## src/rtl/oam_dma_ctrl.sv

```systemverilog
// Sprite-OAM DMA engine: a CPU write to DMA_REG_ADDR halts the CPU and copies page $xx00-$xxFF into OAM.
// Define OAM_DMA_ALIGN_EN to insert the 2A03 get/put alignment cycle after HALT.
module oam_dma_ctrl #(
    parameter logic [15:0] DMA_REG_ADDR = 16'h4014
) (
    input  logic        clk,
    input  logic        reset,
    input  logic        cpu_wr_en,
    input  logic [15:0] cpu_addr,
    input  logic [7:0]  cpu_data_in,
    output logic        mem_rd,
    output logic [15:0] mem_addr,
    input  logic [7:0]  mem_data,
    output logic        cpu_halt,
    output logic        oam_dma,
    output logic [7:0]  oam_addr,
    output logic [7:0]  oam_data_out,
    output logic        busy
);

`ifdef OAM_DMA_ALIGN_EN
    localparam logic ALIGN_EN = 1'b1;
`else
    localparam logic ALIGN_EN = 1'b0;
`endif

    typedef enum logic [2:0] {
        IDLE,
        HALT,
        ALIGN,
        READ,
        WRITE
    } state_t;

    state_t     state;
    logic       parity;
    logic [7:0] page;
    logic [7:0] idx;
    logic       trigger;

    assign trigger      = cpu_wr_en && (cpu_addr == DMA_REG_ADDR);
    assign busy         = cpu_halt;
    // Synchronous RAM returns the byte during WRITE, so the data path stays combinational.
    assign oam_data_out = oam_dma ? mem_data : 8'h00;

    // Outputs are registered against the state being entered, so they line up with that state's cycle.
    always_ff @(posedge clk) begin
        if (reset) begin
            state    <= IDLE;
            parity   <= 1'b0;
            page     <= 8'h00;
            idx      <= 8'h00;
            mem_rd   <= 1'b0;
            mem_addr <= 16'h0000;
            oam_dma  <= 1'b0;
            oam_addr <= 8'h00;
            cpu_halt <= 1'b0;
        end else begin
            // NOTE: non-blocking everywhere here; each register sees the pre-edge value of every other one.
            parity  <= ~parity;
            mem_rd  <= 1'b0;
            oam_dma <= 1'b0;
            case (state)
                IDLE: begin
                    if (trigger) begin
                        page     <= cpu_data_in;
                        idx      <= 8'h00;
                        state    <= HALT;
                        cpu_halt <= 1'b1;
                    end
                end
                HALT: begin
                    // Parity 0 now means the next cycle is a put, which cannot carry a read.
                    if (ALIGN_EN && !parity) begin
                        state <= ALIGN;
                    end else begin
                        state    <= READ;
                        mem_rd   <= 1'b1;
                        mem_addr <= {page, idx};
                    end
                end
                ALIGN: begin
                    state    <= READ;
                    mem_rd   <= 1'b1;
                    mem_addr <= {page, idx};
                end
                READ: begin
                    state    <= WRITE;
                    oam_dma  <= 1'b1;
                    oam_addr <= idx;
                end
                WRITE: begin
                    if (idx == 8'hFF) begin
                        state    <= IDLE;
                        cpu_halt <= 1'b0;
                    end else begin
                        idx      <= idx + 8'd1;
                        state    <= READ;
                        mem_rd   <= 1'b1;
                        mem_addr <= {page, idx + 8'd1};
                    end
                end
                default: begin
                    state    <= IDLE;
                    cpu_halt <= 1'b0;
                end
            endcase
        end
    end

endmodule

```

## config.mk

```make
export PLATFORM = asap7
export DESIGN_NAME = oam_dma_ctrl
export DESIGN_NICKNAME = d
export VERILOG_FILES = /design/src/rtl/oam_dma_ctrl.sv
export SDC_FILE = /design/constraint.sdc
export NUM_CORES = 1
export LEC_CHECK = 0
export BUFFER_PORTS_ARGS = -buffer_cell BUFx2_ASAP7_75t_R
export CAP_MARGIN = 20
export CORE_MARGIN = 2
export CORE_UTILIZATION = 54
export CORNER = WC
export CTS_BUF_LIST = BUFx8_ASAP7_75t_R
export DETAILED_ROUTE_END_ITERATION = 10
export PLACE_DENSITY = 0.84
export SYNTH_ARGS = -nofsm -noshare
export SYNTH_HDL_FRONTEND = slang
export SYNTH_SLANG_ARGS = --single-unit
```

## constraint.sdc

```tcl
# times in ps, capacitances in fF
create_clock -name clk -period 510 [get_ports clk]
set_input_delay 25.5 -clock clk [delete_from_list [all_inputs] [get_ports clk]]
set_output_delay 25.5 -clock clk [all_outputs]
set_load 0.5 [all_outputs]
```

==> metrics.yaml, run 1 <==
vias_per_cell: 6.23
crit_chain: "OR5x1 > OA211x2 > NOR2x2 > OR2x2 > INVx4 > AO32x1"
yosysWarnings: 1
ctsResizeCount: 0
endpoint_kind: "flop"
dpl_cell_area_um2: 36.5
peakVddDrop_uv: 1430
outcome: "completed"
maxCapViolations: 0
grt_pass1_wl_mm: 1.02
r2r_start: "idx[4]"
leakage_nw: 529
rrSetupSlack_ps: 58
worstHoldPathCells: 2
drive_gt1_share_pct: 41.4
final_cells: 361
clkPwrFrac_pct: 33.6
routed_wl_um: 657
critPathMaxFanout: 12
drc_errors: 0
switchingPower_uw: 41.9
slowest_stage: "DFFHQNx1"
grt_overflow: 0
vias: 2249
syn_area_um2: 32.1
postCtsSetupBuffers: 0
clock_latency_ps: 69
fin_nets: 341
rows: 27
hold_end: "state[0]"
p_comb_share_pct: 12.9
placed_cells: 353
tightest_slew_ps: 227
hold_violations: 0
start_util_pct: 57.9
cts_made_buffers: 5
grt_usage_pct: 5.76
cts_num_sinks: 46
start_kind: "flop"
drt_iter0_markers: 53
p_sw_share_pct: 25.3
portBuffers: 70
cts_tree: "built"
drtPass1Iterations: 4
internal_power_uw: 124
ioPinCount: 71
critPathArrivalTime_ps: 516
period_needed_ps: 452
wl_per_cell_um: 1.82
final_cell_area_um2: 37.6
critPathBufInv: 1
cts.htree.levels: 2
grt_pass1_vias: 2023
clkTransAtPathRegs_ps: 26
rsz0062_at_grt: "false"
area_growth_pct: 16.9
die_w_um: 11.7
skew_ps: 3.47
relSlewSlack_pct: 29.1
ant_nets: 0
yosysUniqueCellTypes: 30
drv_slew: 0
fin_tns_setup_ps: 0
crit_type: "flop to flop"
syn_area_per_cell_um2: 0.125
die_y_um: 11.7
syn-num-nets: 292
whs_ps: 1.74
yosysSeqAreaShare_pct: 41.7
cellPowerDensity_nw_per_um2: 4420
ctsLongestPathBuffers: 2
utilization_pct: 67.7
dpl.hpwl_um: 522
gp_congestion: 0.533
clock.fmax_mhz: 2210
core-area_um2: 55.5
hp-class: "primary input to flop"
crit_required_ps: 575
grt_max_degree: 27
setup_viol_count_final: 0
period_share_pct: 88.6
slowest_delay_ps: 103
diodes: 0
cts_hold_buffers: 0
synth_seq_cells: 46
worst_path_dominant_cell_family: "simple AND/OR/NAND/NOR gates"
reg2reg_depth: 6
r2r_end: "mem_addr[6]"
dieArea_um2: 137
root_buffer: "BUFx8"
seqPwrFrac_pct: 53.5
netlist_instances: 257
hp-start: "reset"
==> Yosys cell counts, drive strengths merged <==
cell type	number	share of area (%)
AND2	13	3.7
AND3	10	2.7
AND5	1	0.36
AO21	9	2.4
AO221	2	0.91
AO32	8	2.9
AOI21	1	0.36
AOI221	1	0.63
BUF	36	9.1
DFFHQN	46	42
INV	43	6.0
NAND2	22	6.0
NOR2	9	2.6
NOR3	1	0.50
OA21	4	1.3
OA211	17	6.2
OAI21	4	1.5
OAI22	10	4.5
OR2	3	0.82
OR3	5	1.4
OR4	8	2.5
OR5	1	0.36
XNOR2	2	1.0
XOR2	1	0.50
==> per-stage QoR <==
stage                     setup WS [ps]  power [mW]
after floorplan                    63.2       0.109
after global placement             74.5       0.113
after global routing               42.3       0.170
after CTS                          60.2       0.166
after detailed placement           64.6       0.113
final                              58.3       0.166
==> sequential cells by signal, summed over array words and instances (netlist names) <==
register	cells
mem_addr	16
state	3
oam_addr	8
idx	8
oam_dma	1
page	8
busy	1
mem_rd	1
==> cell usage in the layout (no fill, tap or decap), types with 3 or more instances in the layout <==
cell | netlist | final
INVx1 | 42 | 43
BUFx2 | 27 | 77
OAI21x1 | 4 | 4
NAND2x1 | 22 | 22
OA21x2 | 4 | 4
OAI22x1 | 10 | 10
AND2x2 | 12 | 12
AND3x1 | 10 | 10
DFFHQNx1 | 46 | 46
AO21x1 | 9 | 9
NOR2x1 | 8 | 8
AO32x1 | 8 | 8
OR4x1 | 8 | 8
BUFx8 | 0 | 5
OA211x2 | 17 | 17
OR3x1 | 5 | 5
OR2x2 | 3 | 3
==> how the worst max path moves through the flow <==
| stage | start | slack [ps] | depth (start not counted) | to |
|---|---|---|---|---|
| 3_3_place_gp | idx[4] | 75 | 6 | mem_addr[6] |
| 4_1_cts | state[2] | 60 | 6 | idx[3] |
| 5_1_grt | state[2] | 42 | 6 | idx[3] |
| 3_5_place_dp | idx[4] | 65 | 6 | mem_addr[6] |
| 2_1_floorplan | state[2] | 63 | 8 | page[4] |
| 6_report | idx[4] | 58 | 6 | mem_addr[6] |
==> power groups by stage <==
stage	clock network, mW	registers [mW]	logic (mW)
5_1_grt	0.0587	0.0888	0.0226
3_3_place_gp	0	0.0918	0.0213
2_1_floorplan	0	0.0916	0.0170
6_report	0.0557	0.0888	0.0215
4_1_cts	0.0558	0.0888	0.0215
3_5_place_dp	0	0.0918	0.0214
==> worst reg2reg max path, stage by stage, from the launching register on <==
cell and delay [ps]:
DFFHQNx1 103, OR5x1 89, OA211x2 64, NOR2x2 30
OR2x2 83, INVx4 28, AO32x1 51
==> routing by layer <==
layer | wire (um) | global-route usage, % | part of all wire, % | up-vias
M1 | - | - | - | 932
M2 | 246 | 12.1 | 37 | 1111
M5 | 45 | 2.67 | 6.8 | 0
M4 | 70 | 2.74 | 11 | 50
M6 | 0 | 0 | 0 | 0
M7 | 0 | 0 | 0 | -
M3 | 295 | 10.8 | 45 | 156
==> layout make-up <==
cell class / count / area (um^2)
clock inverters: 3 / 0.204
repair buffers: 78 / 5.70
fillers: 279 / 17.9
multi-input cells: 132 / 13.9
flip-flops and latches: 46 / 13.4
clock buffers: 5 / 0.875
well taps: 54 / 1.57
inverters: 43 / 1.92
==> cells by family after synthesis <==
kind of cell,count (synthesis),share of synthesized area (%)
compound gates,56,20.7
flops,46,41.7
xor+xnor,3,1.50
buf+inv,79,15.1
simple gates,73,21.0
Note: power is estimated with default switching activity, not from simulation.
==> inputs of run 2 (changes only) <==
--- a/config.mk
+++ b/config.mk
@@ -8,11 +8,11 @@
 export BUFFER_PORTS_ARGS = -buffer_cell BUFx2_ASAP7_75t_R
 export CAP_MARGIN = 20
 export CORE_MARGIN = 2
-export CORE_UTILIZATION = 54
+export CORE_UTILIZATION = 30
 export CORNER = WC
 export CTS_BUF_LIST = BUFx8_ASAP7_75t_R
 export DETAILED_ROUTE_END_ITERATION = 10
-export PLACE_DENSITY = 0.84
+export PLACE_DENSITY = 0.53
 export SYNTH_ARGS = -nofsm -noshare
 export SYNTH_HDL_FRONTEND = slang
 export SYNTH_SLANG_ARGS = --single-unit
==> run 2 against run 1 <==
Worst setup slack improved by 2.5 ps. Worst hold slack improved by 3.7 ps. Power fell by 0.20%. Register-to-register slack improved by 2 ps. Largest power group unchanged. Highest routed layer unchanged.
==> metrics.yaml, run 2 (synthesized netlist as in run 1, its figures left out) <==
dpl.hpwl_um: 558  # +7.1%
relSlewSlack_pct: 28.8  # -0.39 points
root_buffer: "BUFx8"
clkTransAtPathRegs_ps: 24  # -2 ps
setup_viol_count_final: 0  # unchanged
drtPass1Iterations: 4  # unchanged
gp_congestion: 0.545  # +2.3%
ctsResizeCount: 0  # unchanged
fin_tns_setup_ps: 0  # unchanged
cts_hold_buffers: 0  # unchanged
critPathBufInv: 2  # +1
period_needed_ps: 449  # -2.46 ps
cts_tree: "built"
grt_pass1_wl_mm: 1.13  # +11%
r2r_start: "state[2]"
fin_nets: 343  # +0.59%
peakVddDrop_uv: 1430  # about the same
start_kind: "flop"
start_util_pct: 31.4  # -27 points
drc_errors: 0  # unchanged
diodes: 0  # unchanged
die_w_um: 14.4  # +23%
hold_end: "state[0]"
cellPowerDensity_nw_per_um2: 4330  # -2.0%
slowest_stage: "DFFHQNx1"
whs_ps: 5.46  # +3.72 ps
leakage_nw: 531  # +0.39%
vias_per_cell: 6.03  # -3.1%
crit_chain: "INVx1 > OR4x1 > OR4x1 > BUFx3 > AO32x1 > AO21x1"
vias: 2305  # +2.5%
period_share_pct: 88.1  # -0.48 points
endpoint_kind: "flop"
routed_wl_um: 728  # +11%
clock.fmax_mhz: 2230  # +0.55%
m3_usage_pct: 7.47  # -3.3 points
rows: 37  # +37%
die_y_um: 14.4  # +23%
critPathMaxFanout: 26  # +14
postCtsSetupBuffers: 0  # unchanged
p_comb_share_pct: 13.8  # +0.9 points
maxCapViolations: 0  # unchanged
skew_ps: 4.01  # +0.539 ps
cts.htree.levels: 2  # unchanged
rsz0062_at_grt: "false"
worst_slack_ps: 60.8  # +2.46 ps
fin_total_pwr_uw: 166  # -0.20%
drive_gt1_share_pct: 41.6  # +0.19 points
grtUsagem2_pct: 9.69  # -2.4 points
drv_slew: 0  # unchanged
internal_power_uw: 124  # about the same
hp-start: "reset"
crit_required_ps: 575  # about the same
pre_cts_ws_ps: 59.4  # -5.19 ps
reg2reg_depth: 6  # unchanged
ioPinCount: 71  # unchanged
slowest_delay_ps: 103  # about the same
cts_made_buffers: 5  # unchanged
grt_max_degree: 27  # unchanged
clock_latency_ps: 69  # about the same
ant_nets: 0  # unchanged
grt.busiest_layer: "M2"
ctsLongestPathBuffers: 2  # unchanged
layout_commonest_cell: "BUFx2"
regMostFlops: "mem_addr"
wl_per_cell_um: 1.91  # +4.7%
grt_pass1_vias: 2068  # +2.2%
hold_violations: 0  # unchanged
outcome: "completed"
worst_path_dominant_cell_family: "buffers and inverters"
grt_overflow: 0  # unchanged
timing.critical_path.mode_cell: "OR4x1"
critPathArrivalTime_ps: 514  # -2 ps
r2r_end: "idx[3]"
area_growth_pct: 19.0
portBuffers: 70  # unchanged
seqPwrFrac_pct: 53.6  # about the same
core-area_um2: 102  # +85%
fillers: 534  # +91%
crit_type: "flop to flop"
p_sw_share_pct: 25.1  # -0.16 points
tightest_slew_ps: 228  # +1.25 ps
drt_iter0_markers: 71  # +34%
grt_util_m4_pct: 1.51  # -1.2 points
switchingPower_uw: 41.6  # -0.84%
worstHoldPathCells: 2  # unchanged
cts_num_sinks: 46  # unchanged
clkPwrFrac_pct: 32.7  # -0.9 points
hp-class: "primary input to flop"
largest_reg_flops: 16  # unchanged
grt_usage_pct: 4.22  # -1.5 points
mostFrequentLayoutCells: "BUFx2, DFFHQNx1, INVx1"
rrSetupSlack_ps: 61  # +2 ps
dieArea_um2: 206  # +50%
-- run 2: worst max path at each step --
stage	from	to	slack, ps	cells past startpoint
2_1_floorplan	state[2]	page[4]	63	8
3_3_place_gp	idx[4]	mem_addr[10]	60	5
3_5_place_dp	idx[4]	mem_addr[10]	59	5
4_1_cts	state[2]	idx[3]	58	6
5_1_grt	state[2]	idx[3]	40	6
6_report	state[2]	idx[3]	61	6
-- run 2: area by class of cell --
cell class,count,area [um^2],area share [%]
Inverter,43,1.92,5.03
Clock buffer,5,0.875,2.29
Multi-Input combinational cell,132,13.9,36.3
Sequential cell,46,13.4,35.1
Tap cell,74,2.16,5.64
Timing Repair Buffer,80,5.86,15.3
Clock inverter,2,0.131,0.343
-- run 2: power by group through the flow --
stage          registers (mW)  clock network [mW]  logic (mW)
4_1_cts                0.0887              0.0552      0.0232
3_3_place_gp           0.0917                   0      0.0232
3_5_place_dp           0.0917                   0      0.0230
6_report               0.0887              0.0541      0.0228
2_1_floorplan          0.0916                   0      0.0170
5_1_grt                0.0888              0.0577      0.0245
-- run 2: through the flow --
| step | cell area, um^2 | instances | util [%] |
|---|---|---|---|
| after floorplan | 32.1 | 257 | - |
| after global placement | 37.2 | 375 | 36.3 |
| after detailed placement | 37.2 | 375 | 36.3 |
| after CTS | 38.2 | 382 | 37.3 |
| after global routing | 38.2 | 382 | 37.3 |
| final | 38.2 | 382 | 37.3 |
-- run 2: worst reg2reg max path: stages (launching register included) --
cell	delay, ps
DFFHQNx1	103
INVx1	61
OR4x1	66
OR4x1	52
BUFx3	63
AO32x1	67
AO21x1	33
-- run 2: metal layers --
| metal | wire length [um] | vias up |
|---|---|---|
| M1 | - | 935 |
| M2 | 298 | 1195 |
| M3 | 327 | 126 |
| M4 | 55 | 49 |
| M5 | 47 | 0 |
| M6 | 0 | 0 |
| M7 | 0 | - |
==> inputs of run 3 (changes only) <==
--- a/config.mk
+++ b/config.mk
@@ -5,6 +5,7 @@
 export SDC_FILE = /design/constraint.sdc
 export NUM_CORES = 1
 export LEC_CHECK = 0
+export ABC_AREA = 1
 export BUFFER_PORTS_ARGS = -buffer_cell BUFx2_ASAP7_75t_R
 export CAP_MARGIN = 20
 export CORE_MARGIN = 2
==> run 3 against run 2 <==
Critical path type unchanged. Fmax fell by 3.6%. Global-route usage fell by 0.42 points. Routed wire length fell by 4.5%. Critical endpoint is now mem_addr[0]. Largest cell class unchanged. Clock-buffer cell count rose by 2. Power rose by 16%.
==> metrics.yaml, run 3 <==
yosysWarnings: 1  # unchanged
dpl.hpwl_um: 567  # +1.6%
top_layer: "M5"
vias: 2358  # +2.3%
rows: 39  # +5.4%
clock.fmax_mhz: 2150  # -3.6%
peakVddDrop_uv: 1910  # +33%
layout_commonest_cell: "BUFx2"
wl_m3_um: 285  # -13%
start_kind: "flop"
yosysUniqueCellTypes: 28  # -6.7%
ioPinCount: 71  # unchanged
synth_top_area_share_pct: 37.7  # -4.0 points
pre_cts_ws_ps: 48.6  # -10.8 ps
cts_hold_buffers: 8  # +8
synth_seq_cells: 46  # unchanged
gp_congestion: 0.517  # -5.2%
maxCapViolations: 0  # unchanged
cellPowerDensity_nw_per_um2: 4360  # +0.77%
vias_per_cell: 5.35  # -11%
synth_compound_area_share_pct: 20.5  # -0.21 points
cts_num_sinks: 46  # unchanged
leakage_nw: 601  # +13%
dieArea_um2: 222  # +7.7%
drt_iter0_markers: 29  # -59%
drive_gt1_share_pct: 39.9  # -1.6 points
crit_required_ps: 570  # -5 ps
hold_violations: 0  # unchanged
clock_latency_ps: 69  # about the same
drv_slew: 0  # unchanged
largest_reg_flops: 16  # unchanged
fin_tns_setup_ps: 0  # unchanged
grt_pass1_vias: 2310  # +12%
die_w_um: 14.9  # +3.8%
cts_made_buffers: 5  # unchanged
wl_m2_um: 312  # +4.7%
wl_per_cell_um: 1.58  # -17%
syn_area_per_cell_um2: 0.124  # -1.2%
drc_errors: 0  # unchanged
cts_tree: "built"
yosysTopAreaCell: "DFFHQNx1"
clkTransAtPathRegs_ps: 27  # +4 ps
regMostFlops: "mem_addr"
critPathMaxFanout: 14  # -46%
worst_slack_ps: 44.2  # -16.6 ps
mostFrequentLayoutCells: "BUFx2, INVx1, DFFHQNx1"
route.m4.wl_um: 70  # +27%
async_flop_share_pct: 0  # unchanged
rsz0062_at_grt: "false"
synth.most_common_cell: "INVx1"
period_share_pct: 91.3  # +3.2 points
drtPass1Iterations: 4  # unchanged
ctsLongestPathBuffers: 2  # unchanged
outcome: "completed"
synthTopCellsByArea: "DFFHQNx1, NAND2x1, AOI21x1"
utilization_pct: 38.6  # +1.3 points
synth-main-ff-cell: "DFFHQNx1"
cts.htree.levels: 2  # unchanged
yosysSeqAreaShare_pct: 37.7  # -4.0 points
syn_area_um2: 35.6  # +11%
syn-num-nets: 323  # +11%
critPathArrivalTime_ps: 525  # +11 ps
fin_nets: 397  # +16%
hp-class: "primary input to flop"
start_util_pct: 31.3  # -0.058 points
diodes: 0  # unchanged
routed_wl_um: 695  # -4.5%
grt_overflow: 0  # unchanged
synth_comb_area_leader: "simple AND/OR/NAND/NOR gates"
synth_fa_ha_area_share_pct: 0  # unchanged
setup_viol_count_final: 0  # unchanged
die_y_um: 14.9  # +3.8%
tightest_slew_ps: 181  # -47.1 ps
ctsResizeCount: 0  # unchanged
portBuffers: 70  # unchanged
endpoint_kind: "flop"
postCtsSetupBuffers: 0  # unchanged
relSlewSlack_pct: 43.5  # +15 points
synth_common_cells: "INVx1, DFFHQNx1, NAND2x1"
area_growth_pct: 23.3
core-area_um2: 114  # +11%
period_needed_ps: 466  # +16.6 ps
grt_max_degree: 17  # -37%
grt_pass1_wl_mm: 1.12  # -0.88%
skew_ps: 3.87  # -0.140 ps
grt_usage_pct: 3.80  # -0.42 points
yosys.area_share.simple_pct: 28.7  # +7.7 points
root_buffer: "BUFx8"
synth_xor_area_share_pct: 1.80  # +0.31 points
netlist_instances: 288  # +12%
crit_type: "flop to flop"
ant_nets: 0  # unchanged
[run 3: changes by cell type in the layout (fill, tap and decap cells not counted), sizes merged, moves of 8 or more]
cell,previous run,this run
NOR2,9,22
AO32,8,0
OAI21,4,18
OAI22,10,1
NAND2,22,49
OA211,17,8
AOI21,1,23
BUF,85,93
[run 3: path summary, 6_finish.rpt]
kind / start / end / slack [ps] / depth (start not counted)
worst max register to register: idx[1] / mem_addr[0] / 44 / 8
worst min-delay path: reset / page[2] / 4 / 2
worst max-delay path: idx[1] / mem_addr[0] / 44 / 8
worst min register to register: mem_addr[11] / mem_addr[11] / 76 / 1
[run 3: where the power goes]
group          internal [mW]  switching [mW]
registers             0.0887         0.00161
logic                 0.0133          0.0213
clock network         0.0374          0.0285
total                  0.139          0.0515
[run 3: logic make-up (layout without fill, tap and decap cells)]
family / after synthesis / count (layout)
compound gates: 66 / 66
xor+xnor: 4 / 4
buf+inv: 70 / 145
flops: 46 / 46
simple gates: 102 / 102
[run 3: cell type report]
| class | instances | area, um^2 |
|---|---|---|
| fill | 588 | 69.8 |
| multi-input combinational | 172 | 18.2 |
| sequential | 46 | 13.4 |
| timing repair buffer | 86 | 6.42 |
| inverter | 51 | 2.29 |
| tap | 78 | 2.27 |
| clock buffer | 7 | 1.22 |
| clock inverter | 1 | 0.102 |
[run 3: worst max-delay path, stage by stage, from the launching register on]
cell	delay, ps
DFFHQNx1	111
NOR2x2	39
NAND2x2	42
NOR2x2	30
AOI21x1	44
NOR2x2	33
BUFx2	53
NAND2x2	66
OAI22x1	35
[run 3: routing by layer]
layer  vias up  GRT usage (%)
M1        1031              -
M2        1178           8.38
M3         117           6.63
M4          32           2.44
M5           0           1.25
M6           0              0
M7           -              0
[run 3: stage by stage]
stage / area (um^2) / power, mW / hold WS (ps) / cells
after global routing: 43.9 / 0.197 / 6.05 / 441
after floorplan: 35.6 / 0.120 / 38.6 / 288
final: 43.9 / 0.192 / 3.60 / 441
after detailed placement: 42.0 / 0.129 / 68.8 / 425
after global placement: 42.0 / 0.129 / 68.1 / 425
after CTS: 43.9 / 0.193 / 6.31 / 441
